$ cat config.mk
export PLATFORM = asap7
export DESIGN_NAME = clk_ratio_meter
export DESIGN_NICKNAME = d
export VERILOG_FILES = /design/src/rtl/clk_ratio_pkg.sv /design/src/rtl/clk_edge_sync.sv /design/src/rtl/clk_ratio_meter.sv
export SDC_FILE = /design/constraint.sdc
export NUM_CORES = 1
export LEC_CHECK = 0
export ABC_AREA = 1
export BUFFER_PORTS_ARGS = -buffer_cell BUFx2_ASAP7_75t_R
export CAP_MARGIN = 20
export CORE_UTILIZATION = 60
export CORNER = WC
export CTS_BUF_LIST = BUFx4_ASAP7_75t_R BUFx8_ASAP7_75t_R BUFx16f_ASAP7_75t_R
export DETAILED_ROUTE_END_ITERATION = 12
export MAX_ROUTING_LAYER = M5
export PLACE_DENSITY = 0.8
export SYNTH_ARGS = -nofsm -noshare
export SYNTH_HDL_FRONTEND = slang
export SYNTH_SLANG_ARGS = --single-unit
$ cat constraint.sdc
# times in ps, capacitances in fF
create_clock -name inClk -period 1205 [get_ports inClk]
set_input_delay 120.5 -clock inClk [delete_from_list [all_inputs] [get_ports inClk]]
set_output_delay 120.5 -clock inClk [all_outputs]
set_load 1 [all_outputs]
$ cat src/rtl/clk_ratio_pkg.sv
// rtl/clk_ratio_pkg.sv - shared FSM type and constants for the clock ratio meter
package clk_ratio_pkg;

  localparam int CNT_W = 13;
  localparam int MAX_N = 11;

  typedef enum logic {
    S_SEEK = 1'b0,
    S_MEAS = 1'b1
  } state_e;

  // Exponent k when p == 2^k with 1 <= k <= MAX_N; 0 flags an unusable period.
  function automatic logic [3:0] pow2_exp(input logic [CNT_W-1:0] p);
    logic [3:0] k;
    k = 4'd0;
    for (int i = 1; i <= MAX_N; i++) begin
      if (p == (CNT_W'(1) << i)) k = 4'(i);
    end
    return k;
  endfunction

endpackage

$ cat src/rtl/clk_edge_sync.sv
// rtl/clk_edge_sync.sv - two-flop synchronizer with rising-edge pulse for an async input
module clk_edge_sync (
  input  logic inClk,
  input  logic rst,
  input  logic d,
  output logic rise
);

  logic meta_q;
  logic sync_q;
  logic prev_q;

  always_ff @(posedge inClk or posedge rst) begin
    if (rst) begin
      meta_q <= 1'b0;
      sync_q <= 1'b0;
      prev_q <= 1'b0;
    end else begin
      meta_q <= d;
      sync_q <= meta_q;
      prev_q <= sync_q;
    end
  end

  assign rise = sync_q & ~prev_q;

endmodule

$ cat src/rtl/clk_ratio_meter.sv
// rtl/clk_ratio_meter.sv - measures measClk period as a power-of-two ratio of inClk
// Lock filtering over LOCK_COUNT equal periods is enabled by CLK_RATIO_METER_LOCK_EN.
module clk_ratio_meter
  import clk_ratio_pkg::*;
#(
  parameter int TIMEOUT    = 4200,
  parameter int LOCK_COUNT = 3
) (
  input  logic       inClk,
  input  logic       rst,
  input  logic       measClk,
  output logic [3:0] ratio,
  output logic       valid,
  output logic       err_ratio,
  output logic       no_clk
);

  if (TIMEOUT < 4097 || TIMEOUT > 8191 || LOCK_COUNT < 1 || LOCK_COUNT > 15) begin : g_param_check
    $error("clk_ratio_meter: TIMEOUT or LOCK_COUNT out of range");
  end

  logic             edge_pulse;
  state_e           state_q;
  logic [CNT_W-1:0] cnt_q;
  logic [3:0]       ratio_q;
  logic             valid_q;
  logic             err_q;
  logic             no_clk_q;
  logic [3:0]       k_d;
  logic             timeout_d;
  logic             good_d;
  logic             bad_d;
  logic             lock_d;

  clk_edge_sync u_sync (
    .inClk (inClk),
    .rst   (rst),
    .d     (measClk),
    .rise  (edge_pulse)
  );

  assign k_d       = pow2_exp(cnt_q);
  assign timeout_d = !edge_pulse && (cnt_q == CNT_W'(TIMEOUT));
  assign good_d    = edge_pulse && (state_q == S_MEAS) && (k_d != 4'd0);
  assign bad_d     = edge_pulse && (state_q == S_MEAS) && (k_d == 4'd0);

`ifdef CLK_RATIO_METER_LOCK_EN
  logic [3:0] cand_q;
  logic [3:0] match_q;
  logic [3:0] match_d;

  always_comb begin
    match_d = 4'd1;
    if (k_d == cand_q) begin
      match_d = (match_q >= 4'(LOCK_COUNT)) ? 4'(LOCK_COUNT) : match_q + 4'd1;
    end
  end

  always_ff @(posedge inClk or posedge rst) begin
    if (rst) begin
      cand_q  <= 4'd0;
      match_q <= 4'd0;
    end else if (good_d) begin
      cand_q  <= k_d;
      match_q <= match_d;
    end else if (bad_d || timeout_d) begin
      match_q <= 4'd0;
    end
  end

  assign lock_d = (match_d == 4'(LOCK_COUNT));
`else
  assign lock_d = 1'b1;
`endif

  // cnt holds at TIMEOUT after loss so the flag stays asserted until the next edge.
  always_ff @(posedge inClk or posedge rst) begin
    if (rst) begin
      state_q  <= S_SEEK;
      cnt_q    <= '0;
      ratio_q  <= 4'd0;
      valid_q  <= 1'b0;
      err_q    <= 1'b0;
      no_clk_q <= 1'b0;
    end else if (edge_pulse) begin
      cnt_q <= CNT_W'(1);
      if (state_q == S_SEEK) begin
        state_q  <= S_MEAS;
        no_clk_q <= 1'b0;
      end else if (good_d) begin
        err_q   <= 1'b0;
        valid_q <= lock_d;
        if (lock_d) ratio_q <= k_d;
      end else begin
        err_q   <= 1'b1;
        valid_q <= 1'b0;
      end
    end else if (timeout_d) begin
      state_q  <= S_SEEK;
      no_clk_q <= 1'b1;
      valid_q  <= 1'b0;
    end else begin
      cnt_q <= cnt_q + CNT_W'(1);
    end
  end

  assign ratio     = ratio_q;
  assign valid     = valid_q;
  assign err_ratio = err_q;
  assign no_clk    = no_clk_q;

endmodule
$ cat asap7_excerpts/config.mk
# Excerpt of asap7/config.mk
# A value set with ?= is a default, which the design's own settings replace.
export DONT_USE_CELLS          = *x1p*_ASAP7* *xp*_ASAP7*
export DONT_USE_CELLS          += SDF* ICG*
export PLACE_DENSITY ?= 0.60
export MIN_ROUTING_LAYER       ?= M2
export MIN_CLK_ROUTING_LAYER   ?= M4
export MAX_ROUTING_LAYER       ?= M7
$ cat asap7_excerpts/tech.lef
# Excerpt of asap7/lef/asap7_tech_1x_201209.lef
LAYER M1
  TYPE ROUTING ;
  DIRECTION VERTICAL ;
  PITCH 0.036 ;
  WIDTH 0.018 ;
END M1
LAYER M2
  TYPE ROUTING ;
  DIRECTION HORIZONTAL ;
  WIDTH 0.018 ;
  PITCH 0.045 0.036 ;
END M2
LAYER M3
  TYPE ROUTING ;
  DIRECTION VERTICAL ;
  PITCH 0.036 ;
  WIDTH 0.018 ;
END M3
LAYER M4
  TYPE ROUTING ;
  DIRECTION HORIZONTAL ;
  PITCH 0.048 ;
  WIDTH 0.024 ;
END M4
LAYER M5
  TYPE ROUTING ;
  DIRECTION VERTICAL ;
  PITCH 0.048 ;
  WIDTH 0.024 ;
END M5
LAYER M6
  TYPE ROUTING ;
  DIRECTION HORIZONTAL ;
  PITCH 0.064 ;
  WIDTH 0.032 ;
END M6
LAYER M7
  TYPE ROUTING ;
  DIRECTION VERTICAL ;
  PITCH 0.064 ;
  WIDTH 0.032 ;
  TYPE ROUTING ;
  DIRECTION VERTICAL ;
END M7
# Excerpt of asap7/lef/asap7sc7p5t_28_R_1x_220121a.lef
SITE asap7sc7p5t
  CLASS CORE ;
  SIZE 0.054 BY 0.270 ;
END asap7sc7p5t
$ cat asap7_excerpts/setRC.tcl
# Excerpt of asap7/setRC.tcl
# Resistance in kohm and capacitance in fF, per um of wire. Final timing uses extracted values instead.
set_layer_rc -layer M2 -resistance 4.62311E-02 -capacitance 1.84542E-01
set_layer_rc -layer M3 -resistance 3.63251E-02 -capacitance 1.53955E-01
set_layer_rc -layer M4 -resistance 2.03083E-02 -capacitance 1.89434E-01
set_layer_rc -layer M5 -resistance 1.93005E-02 -capacitance 1.71593E-01
set_layer_rc -layer M6 -resistance 1.18619E-02 -capacitance 1.76146E-01
set_layer_rc -layer M7 -resistance 1.25311E-02 -capacitance 1.47030E-01
set_wire_rc -signal -resistance 3.23151E-02 -capacitance 1.73323E-01
set_wire_rc -clock -resistance 5.13971E-02 -capacitance 1.44549E-01
$ cat asap7_excerpts/cells.lib
/* Parts of the Liberty data used for synthesis and timing (excerpt, values as in the source). It
   holds, for a selection of cell families, the type with the most total area after synthesis of the
   first run. It also covers part of the worst setup path after synthesis of the first run. Some of
   that path's arcs have their delay table, in full. Units and nominal conditions, the same in each
   file, are given once. Other cells, attributes and tables are omitted. */
/* asap7/lib/NLDM/asap7sc7p5t_INVBUF_RVT_SS_nldm_220122.lib.gz */
library (asap7sc7p5t_INVBUF_RVT_SS_nldm_211120) {
  delay_model : table_lookup;
  capacitive_load_unit (1,ff);
  leakage_power_unit : "1pW";
  time_unit : "1ps";
  voltage_unit : "1V";
  input_threshold_pct_fall : 50;
  input_threshold_pct_rise : 50;
  nom_temperature : 100;
  nom_voltage : 0.63;
  output_threshold_pct_fall : 50;
  output_threshold_pct_rise : 50;
  slew_lower_threshold_pct_fall : 10;
  slew_lower_threshold_pct_rise : 10;
  slew_upper_threshold_pct_fall : 90;
  slew_upper_threshold_pct_rise : 90;
  operating_conditions (PVT_0P63V_100C) {
    process : 1;
    temperature : 100;
    voltage : 0.63;
  }
  cell (INVx1_ASAP7_75t_R) {
    area : 0.04374;
    leakage_power () {
      value : 707.158;
    }
    pin (Y) {
      direction : output;
      function : "!A";
    }
    pin (A) {
      direction : input;
      capacitance : 0.578766;
    }
  }
}
/* asap7/lib/NLDM/asap7sc7p5t_OA_RVT_SS_nldm_211120.lib.gz */
library (asap7sc7p5t_OA_RVT_SS_nldm_211120) {
  cell (OAI21x1_ASAP7_75t_R) {
    area : 0.11664;
    leakage_power () {
      value : 1909.21;
    }
    pin (Y) {
      direction : output;
      function : "(!A1 * !A2) + (!B)";
    }
    pin (A1) {
      direction : input;
      capacitance : 1.02824;
    }
    pin (A2) {
      direction : input;
      capacitance : 0.874367;
    }
    pin (B) {
      direction : input;
      capacitance : 1.16756;
    }
  }
}
/* asap7/lib/NLDM/asap7sc7p5t_SEQ_RVT_SS_nldm_220123.lib */
library (asap7sc7p5t_SEQ_RVT_SS_nldm_220123) {
  cell (DFFASRHQNx1_ASAP7_75t_R) {
    area : 0.37908;
    leakage_power () {
      value : 4004.39;
    }
    pin (QN) {
      direction : output;
      function : "IQN";
    }
    pin (CLK) {
      direction : input;
      capacitance : 0.433982;
    }
    pin (D) {
      direction : input;
      capacitance : 0.527811;
    }
    pin (RESETN) {
      direction : input;
      capacitance : 0.704025;
    }
    pin (SETN) {
      direction : input;
      capacitance : 1.02641;
    }
    ff (IQN,IQNN) {
      clear : "!SETN";
      clocked_on : "CLK";
      next_state : "!D";
      preset : "!RESETN";
    }
  }
}
/* asap7/lib/NLDM/asap7sc7p5t_SIMPLE_RVT_SS_nldm_211120.lib.gz */
library (asap7sc7p5t_SIMPLE_RVT_SS_nldm_211120) {
  lu_table_template (delay_template_7x7_x1) {
    variable_1 : input_net_transition;
    variable_2 : total_output_net_capacitance;
  }
  cell (NAND2x1_ASAP7_75t_R) {
    area : 0.08748;
    leakage_power () {
      value : 1019.9;
    }
    pin (Y) {
      direction : output;
      function : "(!A) + (!B)";
    }
    pin (A) {
      direction : input;
      capacitance : 0.924899;
    }
    pin (B) {
      direction : input;
      capacitance : 0.924444;
    }
  }
  cell (NAND2x2_ASAP7_75t_R) {
    area : 0.1458;
    pin (Y) {
      direction : output;
      function : "(!A) + (!B)";
      timing () {
        related_pin : "B";
        timing_sense : negative_unate;
        timing_type : combinational;
        cell_rise (delay_template_7x7_x1) {
          index_1 ("5, 10, 20, 40, 80, 160, 320");
          index_2 ("1.44, 2.88, 5.76, 11.52, 23.04, 46.08, 92.16");
          values ( \
            "12.5531, 17.464, 26.9056, 45.491, 82.4488, 156.264, 303.832", \
            "14.2328, 19.1879, 28.5666, 47.2106, 84.1938, 158.037, 305.62", \
            "17.7064, 22.496, 32.0957, 50.7864, 87.796, 161.614, 309.143", \
            "23.2688, 29.5775, 39.4848, 58.0699, 95.0399, 168.9, 316.62", \
            "31.0298, 39.5017, 52.8463, 73.075, 109.878, 183.916, 331.318", \
            "41.5587, 53.3511, 71.7059, 99.4374, 140.659, 214.052, 361.348", \
            "56.8336, 72.1431, 97.1598, 135.037, 192.07, 276.073, 422.826" \
          );
        }
      }
    }
    pin (A) {
      direction : input;
      capacitance : 1.79122;
    }
    pin (B) {
      direction : input;
      capacitance : 1.91095;
    }
  }
  cell (NOR2x1_ASAP7_75t_R) {
    area : 0.08748;
    leakage_power () {
      value : 1352.53;
    }
    pin (Y) {
      direction : output;
      function : "(!A * !B)";
    }
    pin (A) {
      direction : input;
      capacitance : 0.940205;
    }
    pin (B) {
      direction : input;
      capacitance : 0.955654;
    }
  }
  cell (NOR2x2_ASAP7_75t_R) {
    area : 0.1458;
    pin (Y) {
      direction : output;
      function : "(!A * !B)";
      timing () {
        related_pin : "B";
        timing_sense : negative_unate;
        timing_type : combinational;
        cell_fall (delay_template_7x7_x1) {
          index_1 ("5, 10, 20, 40, 80, 160, 320");
          index_2 ("1.44, 2.88, 5.76, 11.52, 23.04, 46.08, 92.16");
          values ( \
            "10.3059, 13.9895, 21.1008, 35.1225, 63.0514, 118.84, 230.519", \
            "12.0117, 15.7406, 22.9417, 36.9486, 64.8714, 120.69, 232.24", \
            "15.6109, 19.4243, 26.5561, 40.7421, 68.6444, 124.404, 235.833", \
            "20.764, 25.9905, 34.0992, 48.1849, 76.2921, 132.044, 243.336", \
            "28.0662, 35.3628, 46.5631, 63.4651, 91.5749, 147.092, 258.34", \
            "38.5984, 48.7032, 64.3616, 87.7314, 122.444, 178.716, 288.761", \
            "54.1154, 67.5355, 89.3344, 121.215, 169.709, 239.811, 352.845" \
          );
        }
      }
    }
    pin (A) {
      direction : input;
      capacitance : 1.81013;
    }
    pin (B) {
      direction : input;
      capacitance : 1.92722;
    }
  }
}
# Yosys cells after proc, flatten, opt, wreduce, memory -nomap -nowiden
# Cells that the tools add are included.
[totals]
register_bits = 24
word_cells = 59
in_bits = 3
[classes]
n_reduce_logical = 10
n_addsub = 1
muxes = 22
n_bitwise = 2
eq_ne = 15
[ops]
columns = ["op", "n"]
rows = [
  ["$mux 4", 8],
  ["$mux 13", 2],
  ["$add 13x1->13 const B", 1],
  ["$eq 13x10->1 const B", 1],
  ["$eq 13x11->1 const B", 1],
  ["$eq 13x12->1 const B", 1],
  ["$eq 13x13->1 const B", 1],
  ["$eq 13x2->1 const B", 1],
  ["$eq 13x3->1 const B", 1],
  ["$eq 13x4->1 const B", 1],
  ["$eq 13x5->1 const B", 1],
  ["$eq 13x6->1 const B", 1],
  ["$eq 13x7->1 const B", 1],
  ["$eq 13x8->1 const B", 1],
  ["$eq 13x9->1 const B", 1],
  ["$mux 1", 10],
  ["$reduce_and 2->1", 3],
  ["$mux 2", 2],
  ["$ne 2x2->1 const B", 2],
  ["$reduce_bool 4->1", 1],
  ["$logic_and 1x1->1", 3],
  ["$reduce_and 3->1", 1],
  ["$ne 2x1->1 const B", 1],
  ["$reduce_bool 2->1", 1],
  ["3 further kinds", 3],
]

# Longest topological paths before layout
# Gate-level depths: netlist of the first run.
[logic_depth]
ltp_word = 17
ltp_mapped = 11

# Hierarchy
# Synthesis of the first run repeated with hierarchy kept, for this count alone.
[hier_totals]
hier_cells = 178
area_unflattened_um2 = 23.459
[by_module_without_submodules]
columns = ["mod", "cells_per_inst", "area_per_inst_um2", "n_inst"]
rows = [
  ["clk_ratio_meter", 169, 21.928, 1],
  ["clk_edge_sync", 9, 1.531, 1],
]

# Worst setup path before layout of the first run
# OpenSTA, ideal clock, no wires.
[synth_path]
path_type = "reg2reg"
from = "register cnt_q[1]"
to = "register ratio_q[1], in the netlist ratio[1]"
setup_ps = 36.0
t_arrival_ps = 415.9
path_stages_with_launch = 10
required_time_ps = 1169.0
setup_slack_ps = 753.1
path_cell_list = "DFFASRHQNx1 -> NAND3x1 -> NOR2x2 -> NAND2x2 -> NOR2x1 -> NOR2x1 -> NAND3x1 -> NOR2x2 -> OAI21x1 -> NAND2x2"
[synth_via]
elab_chain_len = 15
elab_cells_between_ends = 25
[synth_rtl]
columns = ["item", "line_no", "text"]
rows = [
  ["from (decl)", "clk_ratio_meter.sv:24", "logic [CNT_W-1:0] cnt_q;"],
  ["from (signal assigned)", "clk_ratio_meter.sv:103", "cnt_q <= cnt_q + CNT_W'(1);"],
  ["$eq 13x2->1", "clk_ratio_pkg.sv:17", "if (p == (CNT_W'(1) << i)) k = 4'(i);"],
  ["$mux 1", "clk_ratio_pkg.sv:17", ""],
  ["$mux 2 (2 in a row)", "clk_ratio_pkg.sv:17", ""],
  ["$mux 4 (7 in a row)", "clk_ratio_pkg.sv:17", ""],
  ["$mux 4 (*)", "clk_ratio_pkg.sv:17", ""],
  ["$reduce_bool 4->1", "clk_ratio_meter.sv:44", "assign good_d = edge_pulse && (state_q == S_MEAS) && (k_d != 4'd0);"],
  ["$logic_and 1x1->1", "clk_ratio_meter.sv:44", ""],
  ["$reduce_and 3->1 (no source line)", "n/a", ""],
  ["to (signal assigned)", "clk_ratio_meter.sv:93", "if (lock_d) ratio_q <= k_d;"],
  ["to (decl)", "clk_ratio_meter.sv:25", "logic [3:0] ratio_q;"],
]
# Every way passes the cells marked *; elsewhere a longest branch is shown, timed or not.
# A chain may end at the register's enable or synchronous reset.

# Worst setup path in the final report of the first run
[layout_path]
from = "register cnt_q[0]"
to = "register cnt_q[11]"
[layout_via]
elab_chain_len = 3
elab_cells_between_ends = 6
[layout_rtl]
columns = ["item", "line_no"]
rows = [
  ["$add 13x1->13 or $eq 13x13->1 (tied branches)", "clk_ratio_meter.sv:103, clk_ratio_meter.sv:43"],
  ["$mux 13 or $logic_and 1x1->1 (tied branches)", "clk_ratio_meter.sv:98, clk_ratio_meter.sv:43"],
  ["$mux 13 or $ne 2x2->1 (tied branches)", "n/a"],
]
# Parallel ways exist; a longest one is shown, timed or not. The select of a mux whose other input is x is not followed.

# Use of the excerpt's cells after synthesis of the first run
[synth_cells_by_type]
columns = ["lib_cell", "n", "total_area_um2"]
rows = [
  ["DFFASRHQNx1", 24, 9.098],
  ["NOR2x1", 23, 2.012],
  ["NAND2x1", 20, 1.750],
  ["NAND2x2", 10, 1.458],
  ["INVx1", 29, 1.268],
  ["NOR2x2", 8, 1.166],
  ["OAI21x1", 10, 1.166],
  ["types not in the excerpt (22)", 60, 7.144],
  ["total", 184, 25.063],
]

# Slew, load and delay along the worst setup path after synthesis of the first run
# OpenSTA, ideal clock, no wires.
[synth_launch]
path_type = "reg2reg"
launch_clock_arrival_ps = 0.0
[synth_path_arcs]
columns = ["lib_cell", "arc", "edges", "in_slew_ps", "fanout", "load_fF", "arc_delay_ps"]
rows = [
  ["DFFASRHQNx1", "CLK to QN", "rise to fall", 0.0, 5, 6.05, 124.2],
  ["NAND3x1", "B to Y", "fall to rise", 89.6, 3, 3.78, 67.8],
  ["NOR2x2", "B to Y", "rise to fall", 83.0, 4, 6.71, 50.1],
  ["NAND2x2", "B to Y", "fall to rise", 52.7, 4, 4.01, 37.0],
  ["NOR2x1", "B to Y", "rise to fall", 43.8, 1, 0.95, 23.0],
  ["NOR2x1", "B to Y", "fall to rise", 21.7, 1, 1.20, 20.1],
  ["NAND3x1", "A to Y", "rise to fall", 26.5, 2, 2.73, 25.3],
  ["NOR2x2", "A to Y", "fall to rise", 36.0, 3, 2.62, 25.6],
  ["OAI21x1", "A2 to Y", "rise to fall", 29.0, 1, 1.73, 21.6],
  ["NAND2x2", "A to Y", "fall to rise", 32.5, 1, 0.53, 21.1],
]
[synth_capture]
t_arrival_ps = 415.9
required_time_ps = 1169.0
setup_slack_ps = 753.1

==> flow_summary.toml, run 1 <==
[drt]
wl_m4_um = 15
vias = 1462
routed_wl_um = 359
drt-m2-wl_um = 132
route.detailed.drc = 0
drt_pass1_iterations = 2
ant_nets = 0
wl_m3_um = 202
wl_per_cell_um = 1.36
first_iter_violations = 28
via_per_inst = 5.54

[yosys]
synthesis.area_sq_um = 25.1
ys_ff_latch = 24
yosysWarnings = 1
postSynthCellCount = 184
synth_top_area_frac = 0.363
synth_cell_types = 29
seq_area_frac_synth = 0.363
synthTopCellsByArea = "DFFASRHQNx1 (36%), NOR2x1 (8.0%), NAND2x1 (7.0%)"
synth-main-ff-cell = "DFFASRHQNx1"
synthArstFlopShare = 1.00
syn_area_per_cell_sq_um = 0.136
yosys.area.top_type = "DFFASRHQNx1"

[clock_network]
clock_latency_ps = 77
cts_made_buffers = 3
cts_hold_buf = 0
cts_resized = 0
clock-root-buffer = "BUFx4"
cts_sinks = 24
post-cts-setup-buffer-count = 0
cts_buffer_depth = 2
cts_tree = "done"
cts_max_level = 1
path_clk_slew_ps = 40

[sta]
tightestPinTransition_ps = 163
fmax_mhz = 2030
rsz0062_at_grt = "false"
setup_violations = 0
layout_min_cycle_time_ps = 491
slew_violations = 0
fin_crit_sh = 0.408
whs_ps = 38.3
slew_headroom = 0.490
final.setup.tns_ps = 0
finalHoldViolCount = 0
skew_ps = 5.33

[critical_path]
critPathSlowestCell = "DFFASRHQNx1"
start_kind = "flop"
crit_fanout = 6
critPathCaptureType = "flop"
max_stage_delay_ps = 141
arrival_ps = 541
path_cells = "NOR2x2 -> AND2x4 -> NAND2x2 -> NOR2x2 -> NAND2x2 -> NOR2x2 -> NAND2x2 -> INVx3 -> NAND2x1 -> AND3x2"
worstSetupPathType = "flop to flop"
required_ps = 1255

[die]
dieHeight_um = 8.46
initial_core_util = 0.628
rows = 23
die_x_um = 8.46
dieArea_sq_um = 71.6
io_pins = 10
coreArea_sq_um = 39.9

[min_path]
hold_path_class = "primary input to flop"

[pwr]
power_density_nw_per_um2 = 1630
peakVddDrop_v = 0.000795
p_total_mw = 0.0459
p_leak_nw = 288

[finish]
layout_common_cells = "INVx1 (29), DFFASRHQNx1 (24), TIEHIx1 (24)"
mostFrequentLayoutCell = "INVx1"
area_growth_syn_to_layout_pct = 12.3
layout-drive-gt1-share = 0.229
fin_nets = 222
antenna_cells = 0
fin_util = 0.706

[run]
cap_viol_max_count = 0

[outcome]
status = "finished clean"

[global_route]
grt_first_pass_wirelength_um = 636
grt_pass1_vias = 1452
grt_remaining_overflow = 0
track_usage = 0.0946
grt_max_degree = 25

[placed_design]
place_hpwl_um = 310
portBuffers = 9
gp_congestion = 0.517
==> worst max-delay path, delay by kind of cell, from the launching register on <==
family	cells	cell delay, ps
buffers and inverters	1	20
flip-flops	1	141
AND/OR/NAND/NOR	9	300
==> Yosys cell counts (2+ instances only) <==
| library cell | instances |
|---|---|
| INVx1 | 29 |
| DFFASRHQNx1 | 24 |
| NOR2x1 | 23 |
| NAND2x1 | 20 |
| NAND2x2 | 10 |
| OAI21x1 | 10 |
| AND3x1 | 9 |
| AND2x2 | 8 |
| NAND3x1 | 8 |
| NOR2x2 | 8 |
| AOI21x1 | 5 |
| AND2x4 | 4 |
| AO21x1 | 4 |
| NOR3x1 | 4 |
| OR3x1 | 3 |
| BUFx6f | 2 |
==> routing by layer <==
layer  track usage  up-vias  share of wire
M1               -      612              -
M2           0.149      794           0.37
M3           0.167       47           0.56
M4          0.0132        9          0.042
M5          0.0195        0          0.022
M6               -        0              0
M7               -        -              0
==> power by group <==
group | leakage, nW | internal [mW] | total, mW | switching [mW]
Sequential | 50.1 | 0.0162 | 0.0193 | 0.00298
Clock | 6.01 | 0.00381 | 0.00941 | 0.00559
Combinational | 232 | 0.00695 | 0.0172 | 0.0100
Total | 288 | 0.0270 | 0.0459 | 0.0186
==> metrics by stage <==
stage / worst slack, ps / cell area, sq um / instances
2_1_floorplan: 753 / 26.1 / 207
3_3_place_gp: 727 / 27.8 / 260
3_5_place_dp: 719 / 27.8 / 260
4_1_cts: 713 / 28.2 / 264
5_1_grt: 700 / 28.2 / 264
6_report: 714 / 28.2 / 264
==> worst paths after layout <==
path,from,to,slack [ps],cells after the start
max,cnt_q[0],cnt_q[11],714,10
min,measClk,u_sync.meta_q,38,1
max reg2reg,cnt_q[0],cnt_q[11],714,10
min reg2reg,u_sync.meta_q,u_sync.sync_q,72,1
max in group asynchronous,rst,cnt_q[9],1062,3
min in group asynchronous,rst,ratio[0],98,3
==> state kept, by name, indices dropped and copies added, names as in the netlist <==
register,cells
u_sync.prev_q,1
err_ratio,1
valid,1
no_clk,1
u_sync.meta_q,1
u_sync.sync_q,1
ratio,4
cnt_q,13
state_q,1
==> logic make-up after synthesis <==
kind of cell,Yosys count,synth area share
xor gates and xnor gates,2,0.0134
DFF,24,0.363
AOI/OAI and AO/OA,24,0.111
and+or+nand+nor,99,0.440
buffers and inverters,34,0.0704
other,1,0.00175
==> final cells by class <==
type | instances | area, sq um
tie cells | 24 | 1.05
repair buffers | 10 | 0.729
clock inverters | 1 | 0.0729
fillers | 206 | 11.8
flip-flops and latches | 24 | 9.10
multi-input cells | 125 | 14.2
inverters | 31 | 1.40
well taps | 46 | 1.34
clock buffers | 3 | 0.306
(Power assumes the default switching activity.)
==> inputs of run 2 (changes only) <==
clock period = 460 ps   (was 1205 ps; I/O delays follow)
==> flow_summary.toml, run 2 (synthesis gave the netlist of run 1 again) <==
[placed_design]
gp_congestion = 0.587
place_ws_ps = 3.66
place_hpwl_um = 329
portBuffers = 9
placedCellCount = 277

[drt]
vias = 1641
ant_nets = 0
drt_pass1_iterations = 2
top_layer_used = "M5"
via_per_inst = 5.68
wl_m3_um = 224
drt-m2-wl_um = 137
route.detailed.drc = 0
wl_m4_um = 28
wl_per_cell_um = 1.38
routed_wl_um = 399
first_iter_violations = 30

[die]
die_x_um = 8.46
rows = 23
coreArea_sq_um = 39.9
initial_core_util = 0.628
dieHeight_um = 8.46
io_pins = 10
dieArea_sq_um = 71.6

[global_route]
grt_pass1_vias = 1564
track_usage = 0.0987
grt_max_degree = 25
grt_first_pass_wirelength_um = 670
grt_remaining_overflow = 0

[finish]
antenna_cells = 0
fillers = 193
area_growth_syn_to_layout_pct = 19.8
fin_util = 0.752
fin_cells = 289
largest-register = "cnt_q"
largest_reg_flops = 13
mostFrequentLayoutCell = "BUFx2"
fin_nets = 247
layout-drive-gt1-share = 0.309
layout_common_cells = "BUFx2 (32), INVx1 (29), DFFASRHQNx1 (24), TIEHIx1 (24), NOR2x1 (23)"

[critical_path]
max_stage_delay_ps = 106
crit_fanout = 5
crit_family = "simple AND/OR/NAND/NOR gates"
start_kind = "flop"
critPathSlowestCell = "DFFASRHQNx1"
timing.rr.start = "cnt_q[1]"
critPathCaptureType = "flop"
cp_num_buf_inv = 2
path_cells = "BUFx3 -> NOR2x2 -> AND2x4 -> NAND2x2 -> NOR2x2 -> NAND2x2 -> NOR2x2 -> NAND2x2 -> BUFx2 -> OAI21x1 -> AND3x2"
worstSetupPathType = "flop to flop"
crit_start = "cnt_q[1]"
arrival_ps = 500
required_ps = 511

[sta]
slew_headroom = 0.508
timing.final.ws_setup_ps = 11.3
fin_crit_sh = 0.976
fmax_mhz = 2230
tightestPinTransition_ps = 158
slew_violations = 0
skew_ps = 4.49
setup_violations = 0
rsz0062_at_grt = "true"
layout_min_cycle_time_ps = 449
finalHoldViolCount = 0
whs_ps = 14.8

[pwr]
p_leak_nw = 326
power_density_nw_per_um2 = 4150
p_total_mw = 0.124
peakVddDrop_v = 0.00225

[clock_network]
path_clk_slew_ps = 40
cts_sinks = 24
cts_made_buffers = 3
clock_latency_ps = 78
cts_buffer_depth = 2
cts_tree = "done"
cts_max_level = 1
clock-root-buffer = "BUFx4"

[min_path]
min-delay-start = "measClk"
hold_path_class = "primary input to flop"

[run]
cap_viol_max_count = 0

[outcome]
status = "finished clean"
## run 2: tightest hold or removal path, stage by stage
cell	delay, ps
BUFx2	23
BUFx2	26
BUFx2	26
## run 2: cell type report
type / count / area [sq um] / area share
Clock buffer: 3 / 0.306 / 0.0102
Timing Repair Buffer: 35 / 2.60 / 0.0864
Sequential cell: 24 / 9.10 / 0.303
Tie cell: 24 / 1.05 / 0.0350
Inverter: 31 / 1.40 / 0.0466
Clock inverter: 1 / 0.0729 / 0.00243
Multi-Input combinational cell: 125 / 14.2 / 0.472
Tap cell: 46 / 1.34 / 0.0447
## run 2: per-stage QoR
stage,TNS [ps],instance area (sq um)
2_1_floorplan,0,26.1
4_1_cts,0,29.6
3_3_place_gp,0,29.0
5_1_grt,-3.19,30.0
6_report,0,30.0
3_5_place_dp,0,29.0
## run 2: worst paths after layout
kind	end	slack, ps	cells after the start
worst min-delay path	u_sync.meta_q	15	3
worst max register to register	cnt_q[11]	11	11
worst min register to register	u_sync.sync_q	67	1
min in group asynchronous	ratio[3]	23	3
worst max-delay path	cnt_q[11]	11	11
max in group asynchronous	cnt_q[4]	396	3
## run 2: report_power, final
part	switching (mW)	leakage, nW	internal, mW
Clock	0.0150	6.01	0.00999
Combinational	0.0296	270	0.0212
Sequential	0.00582	50.1	0.0425
Total	0.0504	326	0.0737
## run 2: timing repair
item	in CTS	in global routing
setup buffers	0	6
hold endpoints to repair	1	0
hold buffers	2	0
endpoints found under the setup margin	0	5
resized for setup	0	1
## run 2: per-layer routing
layer,track usage,vias to the layer above
M7,-,-
M6,-,0
M5,0.0189,0
M4,0.0168,9
M3,0.176,64
M2,0.152,905
M1,-,663
